[src/rtl/pic_pkg.sv]
// pic_pkg: shared types and constants for the 8259 interrupt-acknowledge sequencer.
package pic_pkg;
    typedef enum logic [2:0] {IDLE, P1_LOW, GAP, P2_LOW, VEC_HOLD, EOI_WR, EOI_REC} state_t;
    localparam logic [7:0] EOI_NONSPEC = 8'h20;
    localparam logic       OCW2_A0     = 1'b0;
endpackage

[src/rtl/sync_2ff.sv]
// sync_2ff: two-flop synchroniser for a single asynchronous bit.
module sync_2ff (
    input  logic clk,
    input  logic rst_n,
    input  logic d,
    output logic q
);
    logic meta;
    always_ff @(posedge clk or negedge rst_n)
        if (!rst_n) {q, meta} <= 2'b00;
        else        {q, meta} <= {meta, d};
endmodule

[src/rtl/inta_sequencer.sv]
// inta_sequencer: drives the 8259 two-pulse INTA handshake, captures the vector and issues EOI writes.
module inta_sequencer
    import pic_pkg::*;
#(
    parameter int         INTA_LOW_CYC = 2,
    parameter int         INTA_GAP_CYC = 2,
    parameter int         WR_LOW_CYC   = 2,
    parameter logic [7:0] EOI_DATA     = EOI_NONSPEC
) (
    input  logic       clk,
    input  logic       rst_n,
    input  logic       INT,
    input  logic       int_enable,
    output logic       INTA,
    input  logic [7:0] data_in,
    output logic       WR,
    output logic       A0,
    output logic [7:0] data_out,
    output logic       data_oe,
    output logic [7:0] vec,
    output logic       vec_valid,
    input  logic       vec_ready,
    output logic       spurious,
    input  logic       eoi_req,
    output logic       busy
);
    localparam int MAX_A   = INTA_LOW_CYC > INTA_GAP_CYC ? INTA_LOW_CYC : INTA_GAP_CYC;
    localparam int MAX_CYC = MAX_A > WR_LOW_CYC ? MAX_A : WR_LOW_CYC;
    localparam int CW      = $clog2(MAX_CYC + 1);

    state_t          state, nxt;
    logic [CW-1:0]   cnt, cnt_n, lim;
    logic            int_sync, eoi_pend, pend_n, last, capture, drive, vv_n;

    sync_2ff u_sync (.clk(clk), .rst_n(rst_n), .d(INT), .q(int_sync));

    always_comb begin
        lim = state inside {P1_LOW, P2_LOW} ? CW'(INTA_LOW_CYC - 1) :
              state == GAP                  ? CW'(INTA_GAP_CYC - 1) : CW'(WR_LOW_CYC - 1);
        last = cnt == lim;
        nxt = state;
        case (state)
            IDLE:     nxt = (eoi_pend || eoi_req)              ? EOI_WR :
                            (int_sync && int_enable && !vec_valid) ? P1_LOW : IDLE;
            P1_LOW:   nxt = last ? GAP : P1_LOW;
            GAP:      nxt = last ? P2_LOW : GAP;
            P2_LOW:   nxt = last ? VEC_HOLD : P2_LOW;
            VEC_HOLD: nxt = (vec_valid && vec_ready) ? IDLE : VEC_HOLD;
            EOI_WR:   nxt = last ? EOI_REC : EOI_WR;
            EOI_REC:  nxt = IDLE;
            default:  nxt = IDLE;
        endcase
        cnt_n   = (nxt != state || state inside {IDLE, VEC_HOLD}) ? '0 : cnt + 1'b1;
        // A request that lands in a busy state is parked until the FSM returns to IDLE.
        pend_n  = (nxt == EOI_WR && state != EOI_WR) ? 1'b0 : eoi_pend | (eoi_req && state != IDLE);
        capture = state == P2_LOW && last;
        vv_n    = capture ? 1'b1 : (state == VEC_HOLD && vec_ready) ? 1'b0 : vec_valid;
        drive   = nxt inside {EOI_WR, EOI_REC};
    end

    // Outputs are registered from the next state so INTA/WR change cleanly on the clock.
    always_ff @(posedge clk or negedge rst_n) begin
        if (!rst_n) begin
            state     <= IDLE;
            cnt       <= '0;
            eoi_pend  <= 1'b0;
            INTA      <= 1'b1;
            WR        <= 1'b1;
            A0        <= 1'b1;
            data_out  <= 8'h00;
            data_oe   <= 1'b0;
            vec       <= 8'h00;
            vec_valid <= 1'b0;
            spurious  <= 1'b0;
            busy      <= 1'b0;
        end else begin
            state     <= nxt;
            cnt       <= cnt_n;
            eoi_pend  <= pend_n;
            INTA      <= !(nxt inside {P1_LOW, P2_LOW});
            WR        <= nxt != EOI_WR;
            A0        <= drive ? OCW2_A0 : 1'b1;
            data_out  <= drive ? EOI_DATA : 8'h00;
            data_oe   <= drive;
            if (capture) vec <= data_in;
            vec_valid <= vv_n;
            spurious  <= capture && !int_sync;
            busy      <= nxt != IDLE;
        end
    end
endmodule
[config.mk]
export PLATFORM = ihp-sg13g2
export DESIGN_NAME = inta_sequencer
export DESIGN_NICKNAME = d
export VERILOG_FILES = /design/src/rtl/pic_pkg.sv /design/src/rtl/sync_2ff.sv /design/src/rtl/inta_sequencer.sv
export SDC_FILE = /design/constraint.sdc
export NUM_CORES = 1
export LEC_CHECK = 0
export ABC_AREA = 1
export BUFFER_PORTS_ARGS = -buffer_cell sg13g2_buf_4
export CAP_MARGIN = 20
export CORE_AREA = 24 24 89 92
export CTS_CLUSTER_DIAMETER = 100
export DETAILED_ROUTE_END_ITERATION = 7
export DIE_AREA = 0 0 113 116
export PLACE_DENSITY = 0.73
export RECOVER_POWER = 100
export SETUP_SLACK_MARGIN = 0.5
export SLEW_MARGIN = 40
export SYNTH_ARGS = -nofsm -noshare
export SYNTH_HDL_FRONTEND = slang
export SYNTH_SLANG_ARGS = --single-unit
export TNS_END_PERCENT = 10
[constraint.sdc]
create_clock -name clk -period 2 [get_ports clk]
set_clock_uncertainty 0.05 [all_clocks]
set_input_delay 0.4 -clock clk [delete_from_list [all_inputs] [get_ports clk]]
set_output_delay 0.4 -clock clk [all_outputs]
set_load 0.01 [all_outputs]
==> key figures, run 1 <==
Pwr
  • Power Dens Cells: 694 nW/um^2
  • P_leak: 135 nW
  • VDD IR max: 4810 uV

Clock network
  • Setup Buffers After CTS: 0
  • Clock Sinks: 23
  • Total CTS buffers: 5
  • Clock Path Buffers: 2
  • Root Buffer: buf_2
  • PostCTS Resize Cnt: 0
  • Reg clk slew, reported paths: 0.07 ns
  • Later-pin clock latency in the skew report: 0.20 ns
  • CTS tree: done
  • Hold_buf cts: 0
  • H-tree Lvls: 2

Synthesis
  • Flops & latches, synth: 23
  • Top cell type's share of synthesized area: 63.4%
  • Syn avg cell area: 19.3 um^2
  • Yosys warns: 1
  • Synth area leader: dfrbpq_1
  • Sequential area share after synthesis: 63.4%
  • Synth area leaders: dfrbpq_1, mux2_1, inv_1
  • Post-Syn Instances: 92
  • Most used DFF post-synth: dfrbpq_1
  • Yosys cell types: 21
  • Synth top cells by count: dfrbpq_1, inv_1, buf_1, mux2_1, nor2_1
  • Cell Area, Synth: 1780 um^2
  • Most common cell in the netlist: dfrbpq_1

Floorplan
  • Core Region: 4160 um^2
  • Tap Cells: 0
  • Die H: 116 um
  • Initial Util: 42.7%
  • Row cnt: 17
  • I/O pin cnt: 37
  • Die footprint: 13,100 um^2
  • Die width: 113 um

STA
  • Max-fanout violation count: 0
  • Fin crit period: 1.27 ns
  • Rel. slew slack: 90.7%
  • Final Max Tran Viols: 0
  • RSZ-0062 raised after global routing: no
  • Measured slew at the worst slew-check pin: 0.234 ns
  • Final setup TNS: 0 ns
  • Hold_ws: 0.154 ns
  • Final count of hold timing violations: 0
  • Final setup viols: 0
  • Fmax: 0.788 GHz
  • Worst setup margin: 0.730 ns
  • Final worst-path cycle share: 63.5%

Worst setup path
  • CP Data Arrival Time: 1.30 ns
  • Required @ worst endpoint: 2.03 ns
  • Crit end category: flip-flop
  • Critical path peak fanout: 7
  • Critical path class: flip-flop to flip-flop
  • CP Launch Type: flip-flop

Routing
  • DR WL/cell: 24.0 um
  • DR iter-0 viols: 27
  • Vias: 657
  • Post-route ant nets: 0
  • Final wirelength: 3.07 mm
  • Iteration count of the initial detailed-routing pass: 3
  • Post-DR vias/cell: 5.13
  • Post-route DRC violation count: 0

Finish
  • Antenna diodes: 0
  • Synthesis-to-layout area growth: 21.3%
  • Max reg flops: 8
  • Share of cells above drive strength 1: 16.4%
  • Fillers: 245
  • Final #Nets: 143
  • Top reg by flops: vec
  • Largest regs: vec (8), state (3), cnt (2)
  • Design area: 2160 um^2

Global route
  • First-pass GRT wire length: 4.86 mm
  • Vias in the first global route: 732
  • Total grt overflow: 0
  • GR Util Metal3: 6.10%
  • Initial antenna violation count: 0
  • Largest net degree at the start of global routing: 9
  • GR Layer Usage Metal4: 0%
  • Gr busiest metal: Metal2
  • Metal2 global-route usage: 8.37%
  • GRT Total Usage: 3.57%

Placement
  • Cell area after placement: 2200 um^2
  • Buffers on Ports: 29
  • Final HPWL DP: 2.57 mm
  • Dpl ws: 0.845 ns
  • RePlAce Congestion: 0.525

Run status
  • Status: completed

Worst hold path
  • Hold/Removal Path Class: flip-flop to flip-flop

Flow run
  • # Max-Cap Violations: 0
worst max-delay path, stage by stage, from the launching register on:
cell and delay [ns]:
dfrbpq_1 0.21, inv_1 0.05, nor2_1 0.18, nand3_1 0.27, buf_1 0.22, mux2_1 0.17
cell usage in the layout (no fill, tap or decap):
cell / count
dfrbpq_1: 23
buf_1: 14
inv_1: 13
buf_4: 11
nor2_1: 8
mux2_1: 8
dlygate4sd2_1: 8
tielo: 7
nand2_1: 6
buf_2: 5
a21oi_1: 4
nand3_1: 3
nand2_2: 3
nor2b_1: 3
nor3_1: 3
inv_2: 2
o21ai_1: 2
nand2b_1: 2
nand3b_1: 1
xor2_1: 1
and2_1: 1
report_power, final:
part | internal, mW | total, mW | switching, mW
Combinational | 0.201 | 0.421 | 0.220
Sequential | 0.878 | 0.933 | 0.0551
Clock | 0.0515 | 0.141 | 0.0898
Total | 1.13 | 1.49 | 0.365
metal layers:
metal   vias to the layer above  routed length [um]
Metal5                        -                   0
Metal4                        0                  21
Metal3                        6                1450
Metal2                      287                1600
Metal1                      364                   -
per-stage QoR:
stage	instances	util, %	total power, mW
after floorplan	98	-	1.22
after global placement	122	52.8	1.45
after detailed placement	122	52.8	1.47
after CTS	128	54.0	1.60
after global routing	128	51.8	1.59
final	128	51.8	1.49
kinds of logic (layout without fill, tap and decap cells):
kind of cell / count (synthesis) / after routing / share of synthesized area (%)
flip-flops: 23 / 23 / 63.4
XOR/XNOR: 1 / 1 / 0.817
other: 1 / 7 / 0.409
buffers and inverters: 23 / 53 / 8.68
AO/OA/AOI/OAI: 6 / 6 / 3.06
AND/OR/NAND/NOR: 30 / 30 / 15.4
multiplexers: 8 / 8 / 8.17
layout make-up:
cell class / count / area [um^2] / share of cell area, %
clock buffer: 5 / 45.4 / 2.10
clock inverter: 1 / 5.44 / 0.253
inverter: 14 / 79.8 / 3.70
multi-input combinational: 45 / 470 / 21.8
sequential: 23 / 1130 / 52.3
tie: 7 / 50.8 / 2.36
timing repair buffer: 33 / 377 / 17.5
worst paths after layout:
| check | start | end | slack (ns) | cells past startpoint |
|---|---|---|---|---|
| min | u_sync.meta$_DFF_PN0_ | u_sync.q$_DFF_PN0_ | 0.15 | 0 |
| max | cnt[0]$_DFF_PN0_ | vec[2]$_DFFE_PN0P_ | 0.73 | 5 |
| min reg2reg | u_sync.meta$_DFF_PN0_ | u_sync.q$_DFF_PN0_ | 0.15 | 0 |
| max in group asynchronous | rst_n | state[0]$_DFF_PN0_ | 1.03 | 3 |
| min in group asynchronous | rst_n | vec[1]$_DFFE_PN0P_ | 0.37 | 1 |
| max reg2reg | cnt[0]$_DFF_PN0_ | vec[2]$_DFFE_PN0P_ | 0.73 | 5 |
(Power assumes the default switching activity.)
==> run 2, diff against run 1 <==
Settings changed: PLACE_DENSITY 0.73 to 0.76.
Clock period 2 ns to 1.15 ns, I/O delays scaled along.
==> run 2 against run 1 <==
  * Clock power rose by 95%
  * Global-route usage rose by 0.28 points
  * Count of clock-buffer cells in the layout rose by 2
  * Fmax rose by 26%
  * Highest routed layer unchanged
  * Die area did not move
  * Largest cell class unchanged
  * Hold slack improved by 0.0080 ns
==> key figures, run 2 (same netlist as run 1, synthesis figures left out) <==
Routing
  • DR iter-0 viols: 88
  • Vias: 738
  • Post-route ant nets: 0
  • Post-route DRC violation count: 0
  • Post-DR vias/cell: 5.23
  • Final wirelength: 3.38 mm
  • DR WL/cell: 24.0 um
  • Iteration count of the initial detailed-routing pass: 4

Worst setup path
  • Reg2Reg Launch Point: state[2]$_DFF_PN0_
  • Required @ worst endpoint: 1.18 ns
  • CP Launch Type: flip-flop
  • Max stage delay on crit path: 0.21 ns
  • Slowest-stage cell, CP: dfrbpq_2
  • Levels on crit path: 9
  • Reg2reg setup slack: 0.14 ns
  • Critical path peak fanout: 4
  • CP Data Arrival Time: 1.04 ns
  • Cell family with most CP delay: simple AND/OR/NAND/NOR gates
  • Crit path buf inv count: 3
  • Crit end category: flip-flop
  • Critical path class: flip-flop to flip-flop
  • Worst setup endpoint: INTA$_DFF_PN1_
  • CP Launch Point: state[2]$_DFF_PN0_
  • Critical R2R Capture: INTA$_DFF_PN1_
  • Worst R2R Path Depth: 9
  • Cell Chain, Critical Path: inv_2 -> nand2_1 -> inv_2 -> nand3_1 -> buf_1 -> nand2_2 -> nor2_2 -> nand2_2 -> a21oi_2

STA
  • Rel. slew slack: 91.7%
  • Final setup viols: 0
  • Final Max Tran Viols: 0
  • Final worst-path cycle share: 87.7%
  • Measured slew at the worst slew-check pin: 0.209 ns
  • Fin crit period: 1.01 ns
  • RSZ-0062 raised after global routing: yes
  • Final setup TNS: 0 ns
  • Hold_ws: 0.162 ns
  • Final count of hold timing violations: 0
  • Max-fanout violation count: 0
  • Fmax: 0.992 GHz

Pwr
  • Power Dens Cells: 1220 nW/um^2
  • Pwr Total: 2.79 mW
  • P_leak: 129 nW
  • VDD IR max: 8750 uV

Global route
  • Initial antenna violation count: 0
  • First-pass GRT wire length: 5.21 mm
  • Largest net degree at the start of global routing: 9
  • GRT Total Usage: 3.85%
  • Total grt overflow: 0
  • Vias in the first global route: 765

Placement
  • Final HPWL DP: 2.61 mm
  • Buffers on Ports: 29
  • RePlAce Congestion: 0.520

Floorplan
  • Die width: 113 um
  • Core Region: 4160 um^2
  • Row cnt: 17
  • I/O pin cnt: 37
  • Die footprint: 13,100 um^2
  • Initial Util: 42.7%
  • Tap Cells: 0
  • Die H: 116 um

Finish
  • Max reg flops: 8
  • Most frequent cells in the layout: buf_1, dfrbpq_1, buf_4
  • Final #Nets: 154
  • Synthesis-to-layout area growth: 28.8%
  • Antenna diodes: 0
  • Final core utilization: 54.9%
  • Fillers: 234
  • Largest regs: vec (8), state (3), cnt (2)
  • Share of cells above drive strength 1: 27.7%
  • Commonest non-fill, non-tap cell in the layout: buf_1
  • Top reg by flops: vec

Clock network
  • Reg clk slew, reported paths: 0.07 ns
  • CTS tree: done
  • H-tree Lvls: 2
  • Total CTS buffers: 5
  • Root Buffer: buf_2
  • Later-pin clock latency in the skew report: 0.20 ns
  • Clock Sinks: 23
  • Hold_buf cts: 0
  • Clock Path Buffers: 2

Flow run
  • # Max-Cap Violations: 0

Run status
  • Status: completed

Worst hold path
  • Hold Crit Depth: 2
  • Hold/Removal Path Class: input pin to flip-flop
## run 2: per-stage QoR
stage,setup WS [ns],std cells,instance area [um^2]
floorplan,0.320,98,1830
global placement,0.187,122,2210
detailed placement,0.157,122,2210
CTS,0.223,136,2340
global route,0.0510,141,2290
finish,0.142,141,2290
## run 2: what timing repair did
item,in CTS,in global routing
endpoints found under the setup margin,37,37
gates resized for setup,6,6
setup buffers,6,5
pin swaps,3,2
## run 2: final cells by class
class                           count  area (um^2)  share of cell area [%]
Clock buffer                        7         59.9                    2.62
Clock inverter                      1         5.44                   0.238
Inverter                           14         85.3                    3.73
Multi-Input combinational cell     45          521                    22.8
Sequential cell                    23         1130                    49.4
Tie cell                            7         50.8                    2.22
Timing Repair Buffer               44          435                    19.0
## run 2: worst min-delay path by stage
stage                                from  slack [ns]               endpoint
floorplan           u_sync.meta$_DFF_PN0_        0.13     u_sync.q$_DFF_PN0_
global placement    u_sync.meta$_DFF_PN0_        0.13     u_sync.q$_DFF_PN0_
detailed placement  u_sync.meta$_DFF_PN0_        0.14     u_sync.q$_DFF_PN0_
CTS                                   INT        0.05  u_sync.meta$_DFF_PN0_
global route                   data_in[3]        0.13     vec[3]$_DFFE_PN0P_
finish                         data_in[4]        0.16     vec[4]$_DFFE_PN0P_
## run 2: per-layer routing
layer   up-vias  track usage (%)  wire (um)
Metal3       16             6.77       1630
Metal5        -                0          0
Metal1      386                -          -
Metal2      336             8.79       1700
Metal4        0                0         57
## run 2: power by group
group | switching [mW] | internal [mW]
Clock | 0.165 | 0.109
Combinational | 0.475 | 0.408
Sequential | 0.101 | 1.53
## run 2: worst register-to-register path, delay by kind of cell, from the launching register on
kind	cells	stage delay, ns
AND/OR/NAND/NOR	5	0.39
flip-flops	1	0.21
AO/OA/AOI/OAI	1	0.06
buffers and inverters	3	0.18
==> run 3, diff against run 2 <==
Settings changed: CTS_BUF_LIST from default to sg13g2_buf_8, PLACE_DENSITY 0.76 to default, PLACE_DENSITY_LB_ADDON from default to 0.25.
==> run 3 against run 2 <==
  * Register-to-register slack barely moved
  * Highest routed layer unchanged
  * Fmax is essentially flat
  * Utilization increased by 3.2 points
==> key figures, run 3 (same netlist as run 1, synthesis figures left out) <==
STA
  • Final count of hold timing violations: 0
  • Measured slew at the worst slew-check pin: 0.224 ns
  • Final Max Tran Viols: 0
  • Worst setup margin: 0.143 ns
  • Hold_ws: 0.143 ns
  • Fmax: 0.993 GHz
  • RSZ-0062 raised after global routing: yes
  • Final worst-path cycle share: 87.6%
  • Final setup TNS: 0 ns
  • Fin crit period: 1.01 ns
  • Max-fanout violation count: 0
  • Rel. slew slack: 91.1%
  • Final setup viols: 0

Floorplan
  • Tap Cells: 0
  • Die width: 113 um
  • Die H: 116 um
  • Die footprint: 13,100 um^2
  • Row cnt: 17
  • I/O pin cnt: 37
  • Core Region: 4160 um^2
  • Initial Util: 42.7%

Global route
  • Gr busiest metal: Metal2
  • Total grt overflow: 0
  • Initial antenna violation count: 0
  • First-pass GRT wire length: 5.25 mm
  • GRT Total Usage: 3.78%
  • Metal2 global-route usage: 9.56%
  • GR Layer Usage Metal4: 0%
  • Vias in the first global route: 799
  • Largest net degree at the start of global routing: 9
  • GR Util Metal3: 5.88%

Clock network
  • Root Buffer: buf_8
  • Total CTS buffers: 5
  • H-tree Lvls: 2
  • Clock Path Buffers: 2
  • Clock Sinks: 23
  • Later-pin clock latency in the skew report: 0.14 ns
  • Reg clk slew, reported paths: 0.03 ns
  • CTS tree: done

Finish
  • Commonest non-fill, non-tap cell in the layout: buf_1
  • Largest regs: vec (8), state (3), cnt (2)
  • Finished Layout Cells: 149
  • Share of cells above drive strength 1: 23.5%
  • Final #Nets: 162
  • Top reg by flops: vec
  • Antenna diodes: 0
  • Max reg flops: 8
  • Most frequent cells in the layout: buf_1, dfrbpq_1, inv_1
  • Synthesis-to-layout area growth: 36.4%

Worst setup path
  • Crit end category: flip-flop
  • Required @ worst endpoint: 1.12 ns
  • Critical path peak fanout: 8
  • CP Data Arrival Time: 0.98 ns
  • Critical path class: flip-flop to flip-flop
  • CP Launch Type: flip-flop

Run status
  • Status: completed

Flow run
  • # Max-Cap Violations: 0

Pwr
  • VDD IR max: 6310 uV
  • P_leak: 124 nW
  • Power Dens Cells: 1270 nW/um^2

Placement
  • Placed Cells incl. Taps: 122
  • Buffers on Ports: 29
  • Dpl ws: 0.145 ns
  • Final HPWL DP: 2.53 mm
  • RePlAce Congestion: 0.521

Worst hold path
  • Hold/Removal Path Class: flip-flop to flip-flop

Routing
  • DR WL/cell: 22.1 um
  • Vias: 715
  • Iteration count of the initial detailed-routing pass: 4
  • DR iter-0 viols: 56
  • Post-route ant nets: 0
  • Post-DR vias/cell: 4.80
  • Final wirelength: 3.29 mm
  • Post-route DRC violation count: 0
-- run 3: changes by cell type in the layout (fill, tap and decap cells not counted), sizes merged --
cell	before	now
dlygate4sd2	4	7
buf	47	50
inv	15	17
-- run 3: stage by stage --
step           util, %  cell area (um^2)  total power [mW]
2_1_floorplan        -              1830              2.14
3_3_place_gp      53.0              2210              2.54
3_5_place_dp      53.0              2210              2.56
4_1_cts           59.9              2490              3.19
5_1_grt           58.2              2420              3.26
6_report          58.2              2420              3.07
-- run 3: final timing paths --
check / start / endpoint / slack (ns) / cells past startpoint
min in group asynchronous: rst_n / vec[2]$_DFFE_PN0P_ / 0.32 / 1
min: u_sync.meta$_DFF_PN0_ / u_sync.q$_DFF_PN0_ / 0.14 / 0
max reg2reg: cnt[0]$_DFF_PN0_ / vec[1]$_DFFE_PN0P_ / 0.14 / 6
max in group asynchronous: rst_n / INTA$_DFF_PN1_ / 0.43 / 2
min reg2reg: u_sync.meta$_DFF_PN0_ / u_sync.q$_DFF_PN0_ / 0.14 / 0
max: cnt[0]$_DFF_PN0_ / vec[1]$_DFFE_PN0P_ / 0.14 / 6
-- run 3: layout make-up --
type,count,area [um^2]
Clock buffer,5,118
Clock inverter,3,16.3
Fill cell,232,1740
Inverter,14,94.3
Multi-Input combinational cell,45,492
Sequential cell,23,1130
Tie cell,7,50.8
Timing Repair Buffer,52,519
-- run 3: report_power, final --
group / switching [mW] / internal (mW)
logic: 0.443 / 0.448
clock network: 0.196 / 0.328
registers: 0.106 / 1.55
total: 0.745 / 2.32
-- run 3: critical path, stage by stage (launching register included) --
cell and delay [ns]:
dfrbpq_2 0.20, inv_4 0.03, nor2_2 0.10, nand3_1 0.12, buf_4 0.11, buf_2 0.13, mux2_1 0.16
-- run 3: what timing repair did --
item / CTS / global route
gates resized for setup: 9 / 7
setup endpoints to repair: 37 / 52
endpoints found under the hold margin: 0 / 0
hold buffers: 0 / 0
cloned: 0 / 0
setup buffers: 13 / 6
pin swaps: 3 / 4
-- run 3: metal layers --
metal / vias to the layer above / routed length [um]
Metal5: - / 0
Metal4: 0 / 33
Metal3: 8 / 1400
Metal2: 304 / 1860
Metal1: 403 / -
